===== src/rtl/lpc_synth_10_if.sv =====
// lpc_synth_10_if: residual-in / sample-out handshake, coefficient load port and status for lpc_synth_10.
interface lpc_synth_10_if #(
    parameter int DW = 16,
    parameter int CW = 16
);
    logic          in_valid;
    logic          in_ready;
    logic [DW-1:0] in_residual;
    logic          coef_we;
    logic [3:0]    coef_addr;
    logic [CW-1:0] coef_data;
    logic          clear_hist;
    logic          out_valid;
    logic          out_ready;
    logic [DW-1:0] out_sample;
    logic          busy;

    modport master (
        output in_valid, in_residual, coef_we, coef_addr, coef_data, clear_hist, out_ready,
        input  in_ready, out_valid, out_sample, busy
    );

    modport slave (
        input  in_valid, in_residual, coef_we, coef_addr, coef_data, clear_hist, out_ready,
        output in_ready, out_valid, out_sample, busy
    );
endinterface


===== src/rtl/lpc_synth_10.sv =====
// lpc_synth_10: 10th-order all-pole LPC synthesis filter, one shared MAC over 10 cycles per sample.
// Define LPC_SYNTH_SAT_EN to saturate the output/history instead of two's-complement wrap.
module lpc_synth_10 #(
    parameter int DW    = 16,
    parameter int CW    = 16,
    parameter int CFRAC = 12,
    parameter int AW    = 40
) (
    input  logic         clk,
    input  logic         rst,
    lpc_synth_10_if.slave bus
);
    typedef enum logic [1:0] {IDLE, MAC, OUT} state_t;

    localparam logic signed [AW-1:0] HALF = AW'(1) << (CFRAC - 1);

    state_t                 state_q, state_d;
    logic signed [AW-1:0]   acc_q, acc_d;
    logic [3:0]             k_q, k_d;
    logic [DW-1:0]          out_q, out_d;
    logic signed [DW-1:0]   hist_q [10];
    logic signed [DW-1:0]   hist_d [10];
    logic signed [CW-1:0]   coef_q [10];
    logic signed [CW-1:0]   coef_d [10];
    logic signed [DW+CW-1:0] prod;
    logic signed [AW-1:0]   acc_sum;
    logic signed [AW-1:0]   rnd_sum;
    logic signed [AW-1:0]   shifted;
    logic [DW-1:0]          fmt_v;

    // Datapath: one tap per cycle, and the rounded/reduced value of the final sum.
    always_comb begin
        prod    = coef_q[k_q] * hist_q[k_q];
        acc_sum = acc_q + {{(AW-DW-CW){prod[DW+CW-1]}}, prod};
        rnd_sum = acc_sum + HALF;
        shifted = rnd_sum >>> CFRAC;
    end

`ifdef LPC_SYNTH_SAT_EN
    localparam logic signed [AW-1:0] SMAX = AW'((2 ** (DW - 1)) - 1);
    localparam logic signed [AW-1:0] SMIN = -SMAX - 1;

    always_comb begin
        fmt_v = shifted > SMAX ? SMAX[DW-1:0] : shifted < SMIN ? SMIN[DW-1:0] : shifted[DW-1:0];
    end
`else
    logic unused_hi;

    always_comb begin
        fmt_v     = shifted[DW-1:0];
        unused_hi = ^shifted[AW-1:DW];
    end
`endif

    always_comb begin
        state_d = state_q;
        acc_d   = acc_q;
        k_d     = k_q;
        out_d   = out_q;
        for (int i = 0; i < 10; i++) begin
            hist_d[i] = hist_q[i];
            coef_d[i] = (state_q == IDLE && bus.coef_we && bus.coef_addr == 4'(i)) ? bus.coef_data : coef_q[i];
        end
        case (state_q)
            IDLE: begin
                if (bus.clear_hist)
                    for (int i = 0; i < 10; i++) hist_d[i] = '0;
                if (bus.in_valid) begin
                    state_d = MAC;
                    acc_d   = {{(AW-DW){bus.in_residual[DW-1]}}, bus.in_residual} << CFRAC;
                    k_d     = '0;
                end
            end
            MAC: begin
                acc_d = acc_sum;
                k_d   = k_q + 4'd1;
                if (k_q == 4'd9) begin
                    out_d     = fmt_v;
                    hist_d[0] = fmt_v;
                    for (int i = 1; i < 10; i++) hist_d[i] = hist_q[i-1];
                    k_d     = '0;
                    state_d = OUT;
                end
            end
            OUT: state_d = bus.out_ready ? IDLE : OUT;
            default: state_d = IDLE;
        endcase
    end

    always_ff @(posedge clk or posedge rst) begin
        if (rst) begin
            state_q <= IDLE;
            acc_q   <= '0;
            k_q     <= '0;
            out_q   <= '0;
            for (int i = 0; i < 10; i++) begin
                hist_q[i] <= '0;
                coef_q[i] <= '0;
            end
        end else begin
            state_q <= state_d;
            acc_q   <= acc_d;
            k_q     <= k_d;
            out_q   <= out_d;
            for (int i = 0; i < 10; i++) begin
                hist_q[i] <= hist_d[i];
                coef_q[i] <= coef_d[i];
            end
        end
    end

    assign bus.in_ready   = state_q == IDLE;
    assign bus.out_valid  = state_q == OUT;
    assign bus.busy       = state_q != IDLE;
    assign bus.out_sample = out_q;
endmodule


===== src/flat_wrapper.sv =====
// flat-port wrapper written by rule: the top's interface ports become plain ports
module lpc_synth_10_flat 
#(
    parameter int DW    = 16,
    parameter int CW    = 16,
    parameter int CFRAC = 12,
    parameter int AW    = 40
)
  (clk, rst, bus_in_valid, bus_in_residual, bus_coef_we, bus_coef_addr, bus_coef_data, bus_clear_hist, bus_out_ready, bus_in_ready, bus_out_valid, bus_out_sample, bus_busy);
  lpc_synth_10_if #(.DW(DW), .CW(CW)) bus_i ();
  input  logic clk;
  input  logic rst;
  input wire logic [$bits(bus_i.in_valid)-1:0] bus_in_valid;
  input wire logic [$bits(bus_i.in_residual)-1:0] bus_in_residual;
  input wire logic [$bits(bus_i.coef_we)-1:0] bus_coef_we;
  input wire logic [$bits(bus_i.coef_addr)-1:0] bus_coef_addr;
  input wire logic [$bits(bus_i.coef_data)-1:0] bus_coef_data;
  input wire logic [$bits(bus_i.clear_hist)-1:0] bus_clear_hist;
  input wire logic [$bits(bus_i.out_ready)-1:0] bus_out_ready;
  output wire logic [$bits(bus_i.in_ready)-1:0] bus_in_ready;
  output wire logic [$bits(bus_i.out_valid)-1:0] bus_out_valid;
  output wire logic [$bits(bus_i.out_sample)-1:0] bus_out_sample;
  output wire logic [$bits(bus_i.busy)-1:0] bus_busy;
  assign bus_i.in_valid = bus_in_valid;
  assign bus_i.in_residual = bus_in_residual;
  assign bus_i.coef_we = bus_coef_we;
  assign bus_i.coef_addr = bus_coef_addr;
  assign bus_i.coef_data = bus_coef_data;
  assign bus_i.clear_hist = bus_clear_hist;
  assign bus_i.out_ready = bus_out_ready;
  assign bus_in_ready = bus_i.in_ready;
  assign bus_out_valid = bus_i.out_valid;
  assign bus_out_sample = bus_i.out_sample;
  assign bus_busy = bus_i.busy;
  lpc_synth_10 #(.DW(DW), .CW(CW), .CFRAC(CFRAC), .AW(AW)) u_core (.clk(clk), .rst(rst), .bus(bus_i));
endmodule

===== config.mk =====
export PLATFORM = ihp-sg13g2
export DESIGN_NAME = lpc_synth_10_flat
export DESIGN_NICKNAME = d
export VERILOG_FILES = /design/src/rtl/lpc_synth_10_if.sv /design/src/rtl/lpc_synth_10.sv /design/src/flat_wrapper.sv
export SDC_FILE = /design/constraint.sdc
export NUM_CORES = 2
export LEC_CHECK = 0
export ABC_AREA = 0
export BUFFER_PORTS_ARGS = -buffer_cell sg13g2_buf_4
export CAP_MARGIN = 20
export CORE_ASPECT_RATIO = 1.4
export CORE_MARGIN = 25
export CORE_UTILIZATION = 30
export CTS_CLUSTER_SIZE = 4
export DETAILED_ROUTE_END_ITERATION = 10
export PLACE_DENSITY = 0.42
export SETUP_SLACK_MARGIN = 0.2
export SLEW_MARGIN = 15
export SYNTH_ARGS = -nofsm -noshare
export SYNTH_HDL_FRONTEND = slang
export SYNTH_SLANG_ARGS = --single-unit

===== constraint.sdc =====
create_clock -name clk -period 23.7 [get_ports clk]
set_clock_uncertainty 0.1 [all_clocks]
set_input_delay 3.555 -clock clk [delete_from_list [all_inputs] [get_ports clk]]
set_output_delay 3.555 -clock clk [all_outputs]
set_load 0.005 [all_outputs]

==> key figures <==
Status
  – Status: finished, violations left
  – Failing checks: max-fanout violations

STA
  – Final setup fails: 0
  – Fin crit share: 36.09%
  – Worst Tran Pin Value: 1.086 ns
  – Max-fanout violation count: 1
  – FMAX: 116.9 MHz
  – Worst slew margin: 56.68%
  – RSZ-0062 raised after global routing: no
  – Setup TNS: 0 ns
  – Min Tclk post-route: 8.553 ns
  – Worst setup margin: 15.15 ns
  – Final hold vios: 0
  – Slew Limit Fails: 0

Finish
  – Ant diodes: 0
  – FF+latch area: 0.01813 sq mm
  – Fillers: 12586
  – Area delta synth->final: 7.516%
  – Multi-input logic area: 0.03425 sq mm
  – Share of layout cells above drive strength 1: 4.688%
  – NumNets Final: 4264

Synth
  – Seq cells post-synth: 370
  – Synth warnings: 1
  – Post-Syn Nets: 4203
  – Yosys cell types: 41
  – Main synth FF type: dfrbpq_1
  – Post-Syn Area: 0.05762 sq mm
  – Sequential share of the synthesized area: 31.46%
  – Mapped Avg Cell Area: 13.85 sq um
  – Largest area contributor in the netlist: dfrbpq_1
  – Mapped Cells: 4161
  – Post-synth top area share: 31.46%
  – Top area cells in the synthesized netlist: dfrbpq_1, xnor2_1, mux2_1

GRT
  – First-pass GRT wire length: 215.3 mm
  – Metal4 usage: 0.4637%
  – Vias in the first global route: 27706
  – Largest net degree at the start of global routing: 17
  – GR Util Metal3: 11.07%
  – Initial antenna violation count: 0
  – Gr ovfl total: 0
  – Metal2 Use GR: 21.34%
  – GR peak layer: Metal2
  – Gr usage total: 7.947%

Clocking
  – Postcts setup bufs: 0
  – Clock Latency Late Sink: 0.39 ns
  – CTS tree: built
  – Clock Sinks: 370
  – Max clock buf depth: 3
  – Post-cts sizing count: 0
  – CTS Buf Count: 110
  – CTS Hold Bufs: 0
  – CTS clk-pin slew, worst paths: 0.02 ns
  – Max H-tree Level: 4
  – Root buffer cell: buf_16

Drt
  – Via count: 28007
  – Drt via density: 6.630
  – Drt drc: 0
  – Routed WL per cell: 34.91 microns
  – DRT iter0 DRCs: 1797
  – DRT antenna net count: 0
  – Total wire length: 147.5 mm
  – Drt pass-1 iters: 5

Die
  – Die X-Extent: 420.4 microns
  – Area of the die: 0.2390 sq mm
  – # rows: 136
  – I/O pin count: 61
  – Core Area: 0.1900 sq mm
  – Starting Density: 30.33%
  – N_taps: 0
  – Die height: 568.6 microns

Hold path
  – Worst min path class: flip-flop to flip-flop

Critical path
  – Max stage delay cell, worst path: xnor2_1
  – Required @ worst endpoint: 23.85 ns
  – Crit path launch type: flip-flop
  – Reg-to-reg slack, setup: 15.15 ns
  – Setup crit end kind: flip-flop
  – WS Path Type: flip-flop to flip-flop
  – CP max stage delay: 0.32 ns
  – Worst EP arrival: 8.71 ns
  – Critical Path Most Common Cell: o21ai_1
  – Max FO, Critical Path: 8

Placement
  – Pre-CTS setup slack: 15.24 ns
  – Post-DP HPWL: 119.7 mm
  – Gpl congestion: 0.4747
  – IO Port Bufs: 60

Job
  – Max_cap viols: 0
[logic make-up (layout without fill, tap and decap cells)]
| logic type | Yosys count | in the layout | synth area share [%] |
|---|---|---|---|
| xor+xnor | 535 | 535 | 13.48 |
| mux | 276 | 276 | 9.907 |
| compound gates | 897 | 897 | 15.57 |
| buf+inv | 658 | 721 | 9.101 |
| flops | 370 | 370 | 31.46 |
| simple gates | 1425 | 1425 | 20.48 |
[sequential cells by signal (all words and copies together), names as in the netlist]
name                   cells
u_core.acc_q              28
u_core.bus.out_sample     16
u_core.coef_q            160
u_core.hist_q            160
u_core.k_q                 4
u_core.state_q             2
[per-stage QoR]
step                      cell area [sq um]  hold slack, ns  std cells  utilization (%)
after floorplan                       57620          0.1667       4161                -
after global placement                56820          0.1699       4110            29.90
after detailed placement              56820          0.1750       4110            29.90
after CTS                             61950          0.1463       4224            32.61
after global routing                  61950          0.1345       4224            32.61
final                                 61950          0.1729       4224            32.61
[Yosys cell counts (2+ instances only)]
| master | instances |
|---|---|
| a21o_1 | 106 |
| a21o_2 | 3 |
| a21oi_1 | 198 |
| a21oi_2 | 8 |
| a221oi_1 | 36 |
| a22oi_1 | 110 |
| and2_1 | 65 |
| and3_1 | 17 |
| and4_1 | 7 |
| buf_1 | 314 |
| buf_16 | 4 |
| buf_2 | 63 |
| buf_4 | 31 |
| buf_8 | 23 |
| dfrbpq_1 | 370 |
| inv_1 | 222 |
| mux2_1 | 240 |
| mux4_1 | 35 |
| nand2_1 | 509 |
| nand2_2 | 5 |
| nand2b_1 | 78 |
| nand3_1 | 225 |
| nand3b_1 | 9 |
| nand4_1 | 22 |
| nor2_1 | 311 |
| nor2_2 | 2 |
| nor2b_1 | 39 |
| nor3_1 | 40 |
| nor4_1 | 15 |
| o21ai_1 | 436 |
| or2_1 | 45 |
| or3_1 | 30 |
| or4_1 | 2 |
| xnor2_1 | 400 |
| xor2_1 | 135 |
[layer usage]
layer	share of wire (%)	wire, microns	vias to the layer above
Metal3	38	56690	683
Metal4	4.9	7185	5
Metal1	-	-	14320
Metal2	57	83530	12999
Metal5	0.039	58	-
[final cells by class]
class | instances | share of cell area (%)
clock buffer | 113 | 8.274
clock inverter | 1 | 0.01171
inverter | 223 | 1.968
multi-input combinational | 3133 | 55.29
sequential | 370 | 29.26
timing repair buffer | 384 | 5.201
[layout by cell type, fill, tap and decap left out, types with 39 or more instances in the layout]
| master | n |
|---|---|
| nand2_1 | 509 |
| o21ai_1 | 436 |
| xnor2_1 | 400 |
| dfrbpq_1 | 370 |
| buf_1 | 324 |
| nor2_1 | 311 |
| mux2_1 | 240 |
| nand3_1 | 225 |
| inv_1 | 222 |
| a21oi_1 | 198 |
| xor2_1 | 135 |
| buf_16 | 113 |
| a22oi_1 | 110 |
| a21o_1 | 106 |
| nand2b_1 | 78 |
| and2_1 | 65 |
| buf_4 | 60 |
| or2_1 | 45 |
| nor3_1 | 40 |
| nor2b_1 | 39 |
[path summary, 6_finish.rpt]
check | start | to | depth (start not counted)
setup / recovery | u_core.k_q[0] | u_core.bus.out_sample[15] | 45
hold / removal | u_core.hist_q[17] | u_core.hist_q[1] | 2
setup reg to reg | u_core.k_q[0] | u_core.bus.out_sample[15] | 45
hold reg to reg | u_core.hist_q[17] | u_core.hist_q[1] | 2
max in group asynchronous | rst | u_core.coef_q[32] | 7
min in group asynchronous | rst | u_core.hist_q[102] | 2
[critical path, delay by kind of cell, from the launching register on]
family	cells	cell delay [ns]
compound gates	19	3.24
buf+inv	7	1.48
simple gates	11	1.48
xor+xnor	6	1.31
mux	2	0.54
flops	1	0.22
Power is not shown: default switching activity piles up to over one toggle a cycle in this logic, so the estimate is an artifact.
